==> config.mk <==
export PLATFORM = asap7
export DESIGN_NAME = mem_arbiter_flat
export DESIGN_NICKNAME = d
export VERILOG_FILES = /design/src/rtl/cpu_pkg.sv /design/src/rtl/mem_arbiter_if.sv /design/src/rtl/mem_arb_pick.sv /design/src/rtl/mem_arbiter.sv /design/src/flat_wrapper.sv
export SDC_FILE = /design/constraint.sdc
export NUM_CORES = 1
export LEC_CHECK = 0
export ABC_CLOCK_PERIOD_IN_PS = 450
export BUFFER_PORTS_ARGS = -buffer_cell BUFx2_ASAP7_75t_R
export CORE_MARGIN = 2
export CORE_UTILIZATION = 33
export CORNER = TC
export CTS_BUF_LIST = BUFx16f_ASAP7_75t_R
export DETAILED_ROUTE_END_ITERATION = 10
export GPL_TIMING_DRIVEN = 0
export PLACE_DENSITY = 0.59
export SYNTH_ARGS = -nofsm -noshare
export SYNTH_HDL_FRONTEND = slang
export SYNTH_SLANG_ARGS = --single-unit
==> constraint.sdc <==
# times in ps, capacitances in fF
create_clock -name clk -period 450 [get_ports clk]
set_input_delay 67.5 -clock clk [delete_from_list [all_inputs] [get_ports clk]]
set_output_delay 67.5 -clock clk [all_outputs]
set_load 2 [all_outputs]
==> src/rtl/cpu_pkg.sv <==
// Shared CPU package: arbiter state encoding and memory-owner codes.
// Contents:
//   arb_state_t : IDLE / ACCESS / RESP states of the memory arbiter FSM
//   owner_t     : which requester owns the current access (IF or D)
package cpu_pkg;

   typedef enum logic [1:0] {
      IDLE   = 2'd0,
      ACCESS = 2'd1,
      RESP   = 2'd2
   } arb_state_t;

   typedef enum logic {
      OWN_IF = 1'b0,
      OWN_D  = 1'b1
   } owner_t;

endpackage

==> src/rtl/mem_arbiter_if.sv <==
// Handshake and memory bus bundle around mem_arbiter.
// Signals:
//   if_req/if_addr/if_ack          : instruction-fetch read port
//   d_req/d_we/d_addr/d_wdata/d_ack: load/store port
//   rdata                          : shared read-data return (valid with an ack)
//   mem_en/mem_we/mem_addr/mem_wdata/mem_rdata : single-port memory macro side
// Modports:
//   slave  : the arbiter's view
//   master : the CPU requesters plus memory macro (the arbiter's environment)
interface mem_arbiter_if #(
   parameter int unsigned ADDR_W = 8,
   parameter int unsigned DATA_W = 32
);
   logic              if_req;
   logic [ADDR_W-1:0] if_addr;
   logic              if_ack;
   logic              d_req;
   logic              d_we;
   logic [ADDR_W-1:0] d_addr;
   logic [DATA_W-1:0] d_wdata;
   logic              d_ack;
   logic [DATA_W-1:0] rdata;
   logic              mem_en;
   logic              mem_we;
   logic [ADDR_W-1:0] mem_addr;
   logic [DATA_W-1:0] mem_wdata;
   logic [DATA_W-1:0] mem_rdata;

   modport slave (
      input  if_req, if_addr, d_req, d_we, d_addr, d_wdata, mem_rdata,
      output if_ack, d_ack, rdata, mem_en, mem_we, mem_addr, mem_wdata
   );

   modport master (
      output if_req, if_addr, d_req, d_we, d_addr, d_wdata, mem_rdata,
      input  if_ack, d_ack, rdata, mem_en, mem_we, mem_addr, mem_wdata
   );
endinterface

==> src/rtl/mem_arb_pick.sv <==
// Combinational 2-way round-robin picker.
// Ports:
//   req_if, req_d     : raw requests
//   last_grant        : owner of the most recent grant (loses a tie)
//   exclude_valid     : when set, exclude_owner may not be granted
//   exclude_owner     : requester to mask (the owner finishing its access)
//   grant_valid       : some eligible request is present
//   grant_owner       : the chosen requester
module mem_arb_pick
   import cpu_pkg::*;
(
   input  logic   req_if,
   input  logic   req_d,
   input  owner_t last_grant,
   input  logic   exclude_valid,
   input  owner_t exclude_owner,
   output logic   grant_valid,
   output owner_t grant_owner
);
   logic cand_if;
   logic cand_d;

   always_comb begin
      cand_if     = req_if && !(exclude_valid && (exclude_owner == OWN_IF));
      cand_d      = req_d  && !(exclude_valid && (exclude_owner == OWN_D));
      grant_valid = cand_if || cand_d;
      grant_owner = OWN_IF;
      if (cand_if && cand_d)
         grant_owner = (last_grant == OWN_IF) ? OWN_D : OWN_IF;
      else if (cand_d)
         grant_owner = OWN_D;
   end
endmodule

==> src/rtl/mem_arbiter.sv <==
// Arbiter sharing one single-port synchronous memory between the CPU's
// instruction-fetch path and its load/store path.
// Ports:
//   clk, rst : clock and synchronous active-high reset
//   bus      : mem_arbiter_if.slave (requester handshakes + memory macro)
//   busy     : high whenever an access is in flight (state != IDLE)
// Flow: IDLE -> ACCESS (mem_en with latched request) -> RESP (owner ack,
// rdata = mem_rdata). From RESP the other requester is granted directly.
module mem_arbiter
   import cpu_pkg::*;
#(
   parameter int unsigned ADDR_W = 8,
   parameter int unsigned DATA_W = 32
) (
   input  logic          clk,
   input  logic          rst,
   mem_arbiter_if.slave  bus,
   output logic          busy
);
   arb_state_t        state, state_n;
   owner_t            owner_q;
   owner_t            last_grant;
   logic              we_q;
   logic [ADDR_W-1:0] addr_q;
   logic [DATA_W-1:0] wdata_q;

   logic   grant_valid;
   owner_t grant_owner;
   logic   take_grant;

   // In RESP the owner's req is still high; masking it lets only the
   // other requester chain straight into ACCESS.
   mem_arb_pick u_pick (
      .req_if        (bus.if_req),
      .req_d         (bus.d_req),
      .last_grant    (last_grant),
      .exclude_valid (state == RESP),
      .exclude_owner (owner_q),
      .grant_valid   (grant_valid),
      .grant_owner   (grant_owner)
   );

   always_comb begin
      state_n    = state;
      take_grant = 1'b0;
      case (state)
         IDLE: begin
            if (grant_valid) begin
               state_n    = ACCESS;
               take_grant = 1'b1;
            end
         end
         ACCESS: state_n = RESP;
         RESP: begin
            if (grant_valid) begin
               state_n    = ACCESS;
               take_grant = 1'b1;
            end else begin
               state_n = IDLE;
            end
         end
         default: state_n = IDLE;
      endcase
   end

   always_ff @(posedge clk) begin
      if (rst) begin
         state      <= IDLE;
         owner_q    <= OWN_IF;
         last_grant <= OWN_D;
         we_q       <= 1'b0;
         addr_q     <= '0;
         wdata_q    <= '0;
      end else begin
         state <= state_n;
         if (take_grant) begin
            owner_q    <= grant_owner;
            last_grant <= grant_owner;
            if (grant_owner == OWN_D) begin
               we_q    <= bus.d_we;
               addr_q  <= bus.d_addr;
               wdata_q <= bus.d_wdata;
            end else begin
               we_q    <= 1'b0;
               addr_q  <= bus.if_addr;
               wdata_q <= '0;
            end
         end
      end
   end

   always_comb begin
      bus.mem_en    = 1'b0;
      bus.mem_we    = 1'b0;
      bus.mem_addr  = '0;
      bus.mem_wdata = '0;
      bus.if_ack    = 1'b0;
      bus.d_ack     = 1'b0;
      bus.rdata     = '0;
      busy          = (state != IDLE);
      if (state == ACCESS) begin
         bus.mem_en    = 1'b1;
         bus.mem_we    = we_q;
         bus.mem_addr  = addr_q;
         bus.mem_wdata = wdata_q;
      end else if (state == RESP) begin
         bus.if_ack = (owner_q == OWN_IF);
         bus.d_ack  = (owner_q == OWN_D);
         bus.rdata  = bus.mem_rdata;
      end
   end
endmodule

==> src/flat_wrapper.sv <==
// flat-port wrapper written by rule: the top's interface ports become plain ports
module mem_arbiter_flat import cpu_pkg::*;
#(
   parameter int unsigned ADDR_W = 8,
   parameter int unsigned DATA_W = 32
)
  (clk, rst, busy, bus_if_req, bus_if_addr, bus_d_req, bus_d_we, bus_d_addr, bus_d_wdata, bus_mem_rdata, bus_if_ack, bus_d_ack, bus_rdata, bus_mem_en, bus_mem_we, bus_mem_addr, bus_mem_wdata);
  mem_arbiter_if #(.ADDR_W(ADDR_W), .DATA_W(DATA_W)) bus_i ();
  input  logic clk;
  input  logic rst;
  output logic busy;
  input wire logic [$bits(bus_i.if_req)-1:0] bus_if_req;
  input wire logic [$bits(bus_i.if_addr)-1:0] bus_if_addr;
  input wire logic [$bits(bus_i.d_req)-1:0] bus_d_req;
  input wire logic [$bits(bus_i.d_we)-1:0] bus_d_we;
  input wire logic [$bits(bus_i.d_addr)-1:0] bus_d_addr;
  input wire logic [$bits(bus_i.d_wdata)-1:0] bus_d_wdata;
  input wire logic [$bits(bus_i.mem_rdata)-1:0] bus_mem_rdata;
  output wire logic [$bits(bus_i.if_ack)-1:0] bus_if_ack;
  output wire logic [$bits(bus_i.d_ack)-1:0] bus_d_ack;
  output wire logic [$bits(bus_i.rdata)-1:0] bus_rdata;
  output wire logic [$bits(bus_i.mem_en)-1:0] bus_mem_en;
  output wire logic [$bits(bus_i.mem_we)-1:0] bus_mem_we;
  output wire logic [$bits(bus_i.mem_addr)-1:0] bus_mem_addr;
  output wire logic [$bits(bus_i.mem_wdata)-1:0] bus_mem_wdata;
  assign bus_i.if_req = bus_if_req;
  assign bus_i.if_addr = bus_if_addr;
  assign bus_i.d_req = bus_d_req;
  assign bus_i.d_we = bus_d_we;
  assign bus_i.d_addr = bus_d_addr;
  assign bus_i.d_wdata = bus_d_wdata;
  assign bus_i.mem_rdata = bus_mem_rdata;
  assign bus_if_ack = bus_i.if_ack;
  assign bus_d_ack = bus_i.d_ack;
  assign bus_rdata = bus_i.rdata;
  assign bus_mem_en = bus_i.mem_en;
  assign bus_mem_we = bus_i.mem_we;
  assign bus_mem_addr = bus_i.mem_addr;
  assign bus_mem_wdata = bus_i.mem_wdata;
  mem_arbiter #(.ADDR_W(ADDR_W), .DATA_W(DATA_W)) u_core (.clk(clk), .rst(rst), .bus(bus_i), .busy(busy));
endmodule
==> results of run 1 <==
## worst register-to-register path, stage delays in order, from the launching register on
cell and delay [ps]:
DFFHQNx1 67, NOR2x1 20, AO21x1 24, AO221x1 28, BUFx3 27, BUFx4f 33, AOI21x1 17, OA21x2 23
## how the worst max path moves through the flow
stage	from	slack [ps]	end
finish	u_core.state[0]	138	bus_mem_addr[0]
global placement	bus_d_req	181	u_core.wdata_q[26]
detailed placement	bus_d_req	180	u_core.wdata_q[27]
CTS	u_core.state[0]	136	bus_mem_addr[0]
floorplan	bus_d_req	212	u_core.addr_q[1]
global route	u_core.state[0]	128	bus_mem_addr[6]
## where the power goes
part           total, mW  switching [mW]  internal (mW)
sequential         0.135         0.00412          0.131
combinational     0.0899          0.0493         0.0406
clock              0.124          0.0456         0.0782
total              0.349          0.0991          0.250
## cell type report
class                           count  share of cell area (%)
Sequential cell                    45                    25.0
Tap cell                           76                    4.23
Timing Repair Buffer              160                    22.2
Buffer                             30                    5.31
Inverter                           40                    3.42
Clock buffer                        5                    3.06
Multi-Input combinational cell    190                    36.5
Clock inverter                      2                   0.250
## registers in the layout (all words and copies together) (netlist names)
| register | flops |
|---|---|
| u_core.we_q | 1 |
| u_core.addr_q | 8 |
| u_core.wdata_q | 32 |
| u_core.owner_q | 1 |
| u_core.last_grant | 1 |
| u_core.state | 2 |
## cells in the final DEF (no fill, tap or decap)
master | synthesis | routed
INVx2 | 1 | 2
INVx3 | 1 | 2
BUFx4f | 4 | 4
AND3x1 | 67 | 67
BUFx16f | 0 | 5
DFFHQNx1 | 45 | 45
AO221x1 | 1 | 1
AOI21x1 | 9 | 9
AND4x1 | 1 | 1
NOR3x1 | 1 | 1
OR3x2 | 1 | 1
BUFx2 | 17 | 177
BUFx3 | 4 | 4
AND2x2 | 8 | 8
OR3x1 | 1 | 1
OA211x2 | 1 | 1
OA21x2 | 8 | 8
AOI22x1 | 33 | 33
AO21x1 | 10 | 10
BUFx6f | 5 | 5
OR2x2 | 2 | 2
INVx1 | 38 | 38
NAND2x1 | 2 | 2
NOR2x1 | 45 | 45
## stage by stage
stage	hold slack, ps	setup slack [ps]	area (um^2)
detailed placement	64.7	180	50.7
global route	47.7	128	52.4
finish	47.6	138	52.4
global placement	64.5	181	50.7
floorplan	63.2	212	36.8
CTS	47.5	136	52.4
## routing by layer
layer	GRT usage [%]	wire (um)	share of wire (%)	vias to the layer above
M3	11.2	484	43	237
M4	3.29	123	11	125
M5	4.72	146	13	0
M6	0	0	0	0
M7	0	0	0	-
M1	-	-	-	1347
M2	11.7	378	33	1633
## kinds of logic after synthesis
kind of cell | share of synthesized area (%)
buffers and inverters | 12.4
flip-flops | 35.6
AO/OA/AOI/OAI | 21.2
AND/OR/NAND/NOR | 30.7
## synth_stat cells
cell type  instances  area share, %
INVx1             38            4.5
NOR2x1            45             11
OA21x2             8            2.2
AND3x1            67             16
AOI21x1            9            2.9
INVx3              1           0.20
AO221x1            1           0.40
OA211x2            1           0.32
OR3x2              1           0.28
OR3x1              1           0.24
OR2x2              2           0.48
INVx2              1           0.16
AOI22x1           33             13
NOR3x1             1           0.44
AND2x2             8            1.9
BUFx3              4           0.95
AND4x1             1           0.28
NAND2x1            2           0.48
DFFHQNx1          45             36
BUFx6f             5            2.0
BUFx2             17            3.4
BUFx4f             4            1.3
AO21x1            10            2.4
==> results by group, run 1 <==
GRT
  – Number of global-route vias before repair: 3202
  – Largest net degree at the start of global routing: 14
  – GRT Util Overall: 6.23%
  – First-pass GRT wire length: 1690 um
  – Total grt overflow: 0

Yosys
  – Cell count after synthesis: 305
  – Syn_area_per_cell: 0.121 um^2
  – Syn Nets: 390
  – Sequential share of the synthesized area: 35.6%
  – Post-synthesis register bit count: 45
  – Post-synth cell types: 23
  – Ys Warns: 1
  – Syn Std Cell Area: 36.8 um^2

Setup path
  – Worst path slowest cell: NAND2x1
  – CP arrival: 245 ps
  – Ordered list of cells on the worst path: BUFx6f, INVx3, NAND2x1, NOR2x1, BUFx2
  – Critical Path Stages: 5
  – Crit. End Element: output pin
  – FF-to-FF Start: u_core.owner_q
  – Reg-to-reg slack, setup: 201 ps
  – WP buf/inv: 3
  – Reg2Reg Depth: 7
  – Crit Path Max Fanout: 10
  – Critical Path Source Type: register
  – Worst flop-to-flop path endpoint: u_core.addr_q[4]
  – WP data required: 383 ps
  – CP Class: register to output pin
  – Delay of the slowest critical-path stage: 59 ps
  – Critical path's top delay family: simple AND/OR/NAND/NOR gates

CTS
  – Clk buf depth: 2
  – CTS tree: built
  – Post-CTS sizing: 0
  – Worst-Skew Late Latency: 40 ps
  – Sinks on Clock Net: 45
  – TritonCTS Buffers: 5
  – Post-CTS setup buffer count: 0
  – Clock Pin Slew Worst Setup and Hold Paths: 12 ps
  – CTS root buf: BUFx16f
  – CTS Hold Bufs: 0
  – H-tree levels: 2

Placement
  – I/O Buffers: 160
  – GP Congestion: 0.538
  – Placed Instances: 541
  – DPL Wire Length: 933 um

Route
  – Remaining antenna violation count: 0
  – Vias: 3342
  – Avg WL per Cell: 2.07 um
  – Iter 0 DRT Violations: 62
  – Vias/cell: 6.10
  – DRC viols: 0
  – First drt pass iteration count: 4
  – Post-Route WL: 1130 um

Timing
  – FMAX: 3200 MHz
  – Total negative slack: 0 ps
  – Fin. Hold Viols: 0
  – RSZ-0062 raised after global routing: no
  – Period utilisation layout: 69.4%
  – Relative slew slack: 63.0%
  – Skew final: 2.01 ps
  – Clock period minus worst slack: 312 ps
  – Pins Over Slew Limit: 0
  – Final setup fails: 0
  – Slew of the pin with the lowest slew margin: 118 ps

Worst hold path
  – Hold Crit Endpoint: u_core.wdata_q[4]
  – Hold WC Path Type: primary input to register
  – Hold_sp: bus_d_wdata[4]
  – Cells on Worst Hold Path: 3

Floorplan
  – IO Count: 162
  – Area of the die: 212 um^2
  – Die Ht: 14.6 um
  – Die Width: 14.6 um
  – Row count: 38
  – CORE AREA: 107 um^2
  – Initial Util: 34.3%

Status
  – Status: completed

Final layout
  – Final core occ: 48.8%
  – Layout net count: 557
  – Post-Layout Cell Count: 548
  – Share of cells above drive strength 1: 46.4%
  – Fillers: 631
  – Sequential cell area: 13.1 um^2
  – Area Growth Syn to Fin: 42.4%
  – Ant diodes: 0
  – Area occupied by multi-input gates: 19.1 um^2

Pwr
  – Peak VDD IR: 2.39 mV
  – LEAKAGE: 49.1 nW
  – Final total power: 349 uW
  – Pwr Density: 6660 nW/um^2

Job
  – Maximum Capacitance Violations: 0
(Power assumes the default switching activity.)
==> inputs of run 2 (changes only) <==
ABC_AREA = 1   (was default)
ABC_CLOCK_PERIOD_IN_PS = 320   (was 450)
PLACE_DENSITY = 0.57   (was 0.59)
clock period = 320 ps   (was 450 ps; I/O delays follow)
==> results by group, run 2 <==
Setup path
  – Crit. End Element: output pin (unchanged)
  – Worst flop-to-flop path endpoint: u_core.wdata_q[9] (was u_core.addr_q[4])
  – Crit path to: bus_rdata[18] (was bus_mem_addr[0])
  – CP Class: register to output pin (unchanged)
  – WP buf/inv: 4 (was 3)
  – Ordered list of cells on the worst path: BUFx6f, BUFx2, BUFx2, AND3x1, BUFx2 (was BUFx6f, INVx3, NAND2x1, NOR2x1, BUFx2)
  – CP arrival: 258 ps (was 245 ps)
  – Critical Path Source Type: register (unchanged)
  – Most frequent CP cell: BUFx2
  – Critical Path Stages: 5 (unchanged)
  – WP data required: 272 ps (was 383 ps)
  – FF-to-FF Start: u_core.state[0] (was u_core.owner_q)
  – CP startpoint: u_core.state[0] (unchanged)
  – Worst path slowest cell: DFFHQNx1 (was NAND2x1)
  – Delay of the slowest critical-path stage: 52 ps (was 59 ps)
  – Reg2Reg Depth: 8 (was 7)
  – Crit Path Max Fanout: 10 (unchanged)
  – Critical path's top delay family: buffers and inverters (was simple AND/OR/NAND/NOR gates)
  – Reg-to-reg slack, setup: 54 ps (was 201 ps)

Yosys
  – Cell count after synthesis: 351 (was 305)
  – Top-count cell post-synth: AND3x1 (unchanged)
  – Post-synthesis register bit count: 45 (unchanged)
  – Xor/xnor share of the synthesized area: 0% (unchanged)
  – Ranking of synthesized cells by area: DFFHQNx1 31%, AND3x1 15%, AOI21x1 15%, NAND3x1 13%, NAND2x1 9.5% (was DFFHQNx1 36%, AND3x1 16%, AOI22x1 13%, NOR2x1 11%, INVx1 4.5%)
  – Largest family of logic cells by synthesized area: simple AND/OR/NAND/NOR gates (unchanged)
  – Syn_area_per_cell: 0.120 um^2 (was 0.121 um^2)
  – Ys Warns: 1 (unchanged)
  – Sequential share of the synthesized area: 31.1% (was 35.6%)
  – Area fraction in compound gates after synthesis: 18.0% (was 21.2%)
  – Leading area contributor after synthesis: DFFHQNx1 (unchanged)
  – Syn Std Cell Area: 42.2 um^2 (was 36.8 um^2)
  – Adder-cell share of the synthesized area: 0% (unchanged)
  – Async SR Flop Fraction: 0% (unchanged)
  – Synth top area share: 31.1% (was 35.6%)
  – Post-synth cell types: 13 (was 23)
  – Post-synth top cells: 74 x AND3x1, 54 x AOI21x1, 46 x INVx1, 46 x NAND2x1, 45 x DFFHQNx1 (was 67 x AND3x1, 45 x DFFHQNx1, 45 x NOR2x1)
  – Post-synthesis simple-gate area fraction: 38.8% (was 30.7%)
  – Syn Nets: 436 (was 390)
  – Main synth FF type: DFFHQNx1 (unchanged)

Floorplan
  – Die Ht: 15.3 um (was 14.6 um)
  – Die Width: 15.3 um (was 14.6 um)
  – Initial Util: 34.0% (was 34.3%)
  – CORE AREA: 124 um^2 (was 107 um^2)
  – IO Count: 162 (unchanged)
  – Area of the die: 234 um^2 (was 212 um^2)
  – Row count: 41 (was 38)

GRT
  – Number of global-route vias before repair: 3593 (was 3202)
  – GRT Util Overall: 6.42% (was 6.23%)
  – Gr busiest metal: M3 (was M2)
  – M2 usage: 11.9% (was 11.7%)
  – Largest net degree at the start of global routing: 13 (was 14)
  – M3 global-route usage: 12.6% (was 11.2%)
  – Total grt overflow: 0 (unchanged)
  – First-pass GRT wire length: 1920 um (was 1690 um)
  – M4 GRT Util: 3.10% (was 3.29%)

Final layout
  – Commonest non-fill, non-tap cells in the layout: 182 x BUFx2, 74 x AND3x1, 54 x AOI21x1 (was 177 x BUFx2, 67 x AND3x1, 45 x NOR2x1, 45 x DFFHQNx1, 38 x INVx1)
  – Max FFs per register: 32 (unchanged)
  – Commonest non-fill, non-tap cell in the layout: BUFx2 (unchanged)
  – Sequential cell area: 13.1 um^2 (unchanged)
  – Area Growth Syn to Fin: 37.3% (was 42.4%)
  – Post-Layout Cell Count: 600 (was 548)
  – Share of cells above drive strength 1: 39.0% (was 46.4%)
  – Final core occ: 46.6% (was 48.8%)
  – Ant diodes: 0 (unchanged)
  – Largest Register: u_core.wdata_q (unchanged)
  – Layout net count: 603 (was 557)
  – Fillers: 745 (was 631)
  – Top Registers: u_core.wdata_q: 32 flops, u_core.addr_q: 8 flops, u_core.state: 2 flops (unchanged)
  – Area occupied by multi-input gates: 24.0 um^2 (was 19.1 um^2)

Timing
  – Relative slew slack: 59.5% (was 63.0%)
  – Final hold slack: 30.8 ps (was 47.6 ps)
  – Clock period minus worst slack: 306 ps
  – Total negative slack: 0 ps (unchanged)
  – Final setup fails: 0 (unchanged)
  – FMAX: 3270 MHz
  – Pins Over Slew Limit: 0 (unchanged)
  – Skew final: 2.03 ps (was 2.01 ps)
  – RSZ-0062 raised after global routing: no (unchanged)
  – Slew of the pin with the lowest slew margin: 130 ps (was 118 ps)
  – Period utilisation layout: 95.6%
  – Fin. Hold Viols: 0 (unchanged)

Pwr
  – Pwr Density: 8520 nW/um^2 (was 6660 nW/um^2)
  – Final total power: 494 uW (was 349 uW)
  – Peak VDD IR: 2.99 mV (was 2.39 mV)
  – LEAKAGE: 52.0 nW (was 49.1 nW)

CTS
  – Post-CTS sizing: 0 (unchanged)
  – Clock Pin Slew Worst Setup and Hold Paths: 12 ps (about the same)
  – CTS root buf: BUFx16f (unchanged)
  – TritonCTS Buffers: 5 (unchanged)
  – Clk buf depth: 2 (unchanged)
  – Sinks on Clock Net: 45 (unchanged)
  – H-tree levels: 2 (unchanged)
  – CTS tree: built (unchanged)
  – CTS Hold Bufs: 0 (unchanged)
  – Post-CTS setup buffer count: 0 (unchanged)
  – Worst-Skew Late Latency: 40 ps (about the same)

Placement
  – GP Congestion: 0.531 (was 0.538)
  – Placed Instances: 593 (was 541)
  – I/O Buffers: 160 (unchanged)
  – DPL Wire Length: 1040 um (was 933 um)

Job
  – Maximum Capacitance Violations: 0 (unchanged)

Route
  – DRC viols: 0 (unchanged)
  – Vias/cell: 5.98 (was 6.10)
  – Post-Route WL: 1260 um (was 1130 um)
  – Iter 0 DRT Violations: 42 (was 62)
  – Avg WL per Cell: 2.10 um (was 2.07 um)
  – First drt pass iteration count: 4 (unchanged)
  – Remaining antenna violation count: 0 (unchanged)
  – Vias: 3587 (was 3342)

Status
  – Status: completed (unchanged)

Worst hold path
  – Hold WC Path Type: primary input to register (unchanged)
  – Cells on Worst Hold Path: 3 (unchanged)
[run 2: cell types whose count changed after synthesis, sizes merged, moves of 9 or more]
cell / delta
NAND2: +44
OAI21: +11
AO21: -10
NOR2: -40
NAND3: +34
AOI22: -33
INV: +9
AOI21: +45
[run 2: worst min-delay path by stage]
stage / start / endpoint / slack, ps
after floorplan: bus_d_addr[5] / u_core.addr_q[5] / 57
after global placement: u_core.addr_q[5] / u_core.addr_q[5] / 67
after detailed placement: u_core.addr_q[5] / u_core.addr_q[5] / 68
after CTS: bus_d_addr[1] / u_core.addr_q[1] / 31
after global routing: bus_d_addr[1] / u_core.addr_q[1] / 31
final: bus_d_addr[2] / u_core.addr_q[2] / 31
[run 2: cells by family after synthesis]
family | Yosys count
buf+inv | 82
compound gates | 65
simple gates | 159
flops | 45
[run 2: cell type report]
cell class                      count  area share, %
Tap cell                           82           4.12
Timing Repair Buffer              160           20.1
Multi-Input combinational cell    224           41.3
Clock inverter                      2          0.176
Inverter                           49           3.82
Sequential cell                    45           22.6
Buffer                             33           5.03
Clock buffer                        5           2.77
[run 2: stage by stage]
stage          setup slack (ps)  area, um^2
6_report                   14.2        58.0
5_1_grt                    1.82        58.0
4_1_cts                    11.3        58.0
3_5_place_dp               45.7        56.3
3_3_place_gp               46.8        56.3
2_1_floorplan              72.3        42.2
[run 2: tightest hold or removal path, cell delays in order]
cell	delay (ps)
BUFx2	16
AOI21x1	11
AOI21x1	9
[run 2: where the power goes]
| part | leakage [nW] | internal, mW | total [mW] | switching, mW |
|---|---|---|---|---|
| clock network | 2.63 | 0.109 | 0.174 | 0.0645 |
| registers | 10.0 | 0.183 | 0.186 | 0.00323 |
| logic | 39.3 | 0.0517 | 0.134 | 0.0820 |
[run 2: layer usage]
layer	up-vias	share of wire (%)	wire [um]
M1	1476	-	-
M4	125	9.4	118
M7	-	0	0
M2	1763	33	417
M6	0	0	0
M3	223	44	556
M5	0	13	166
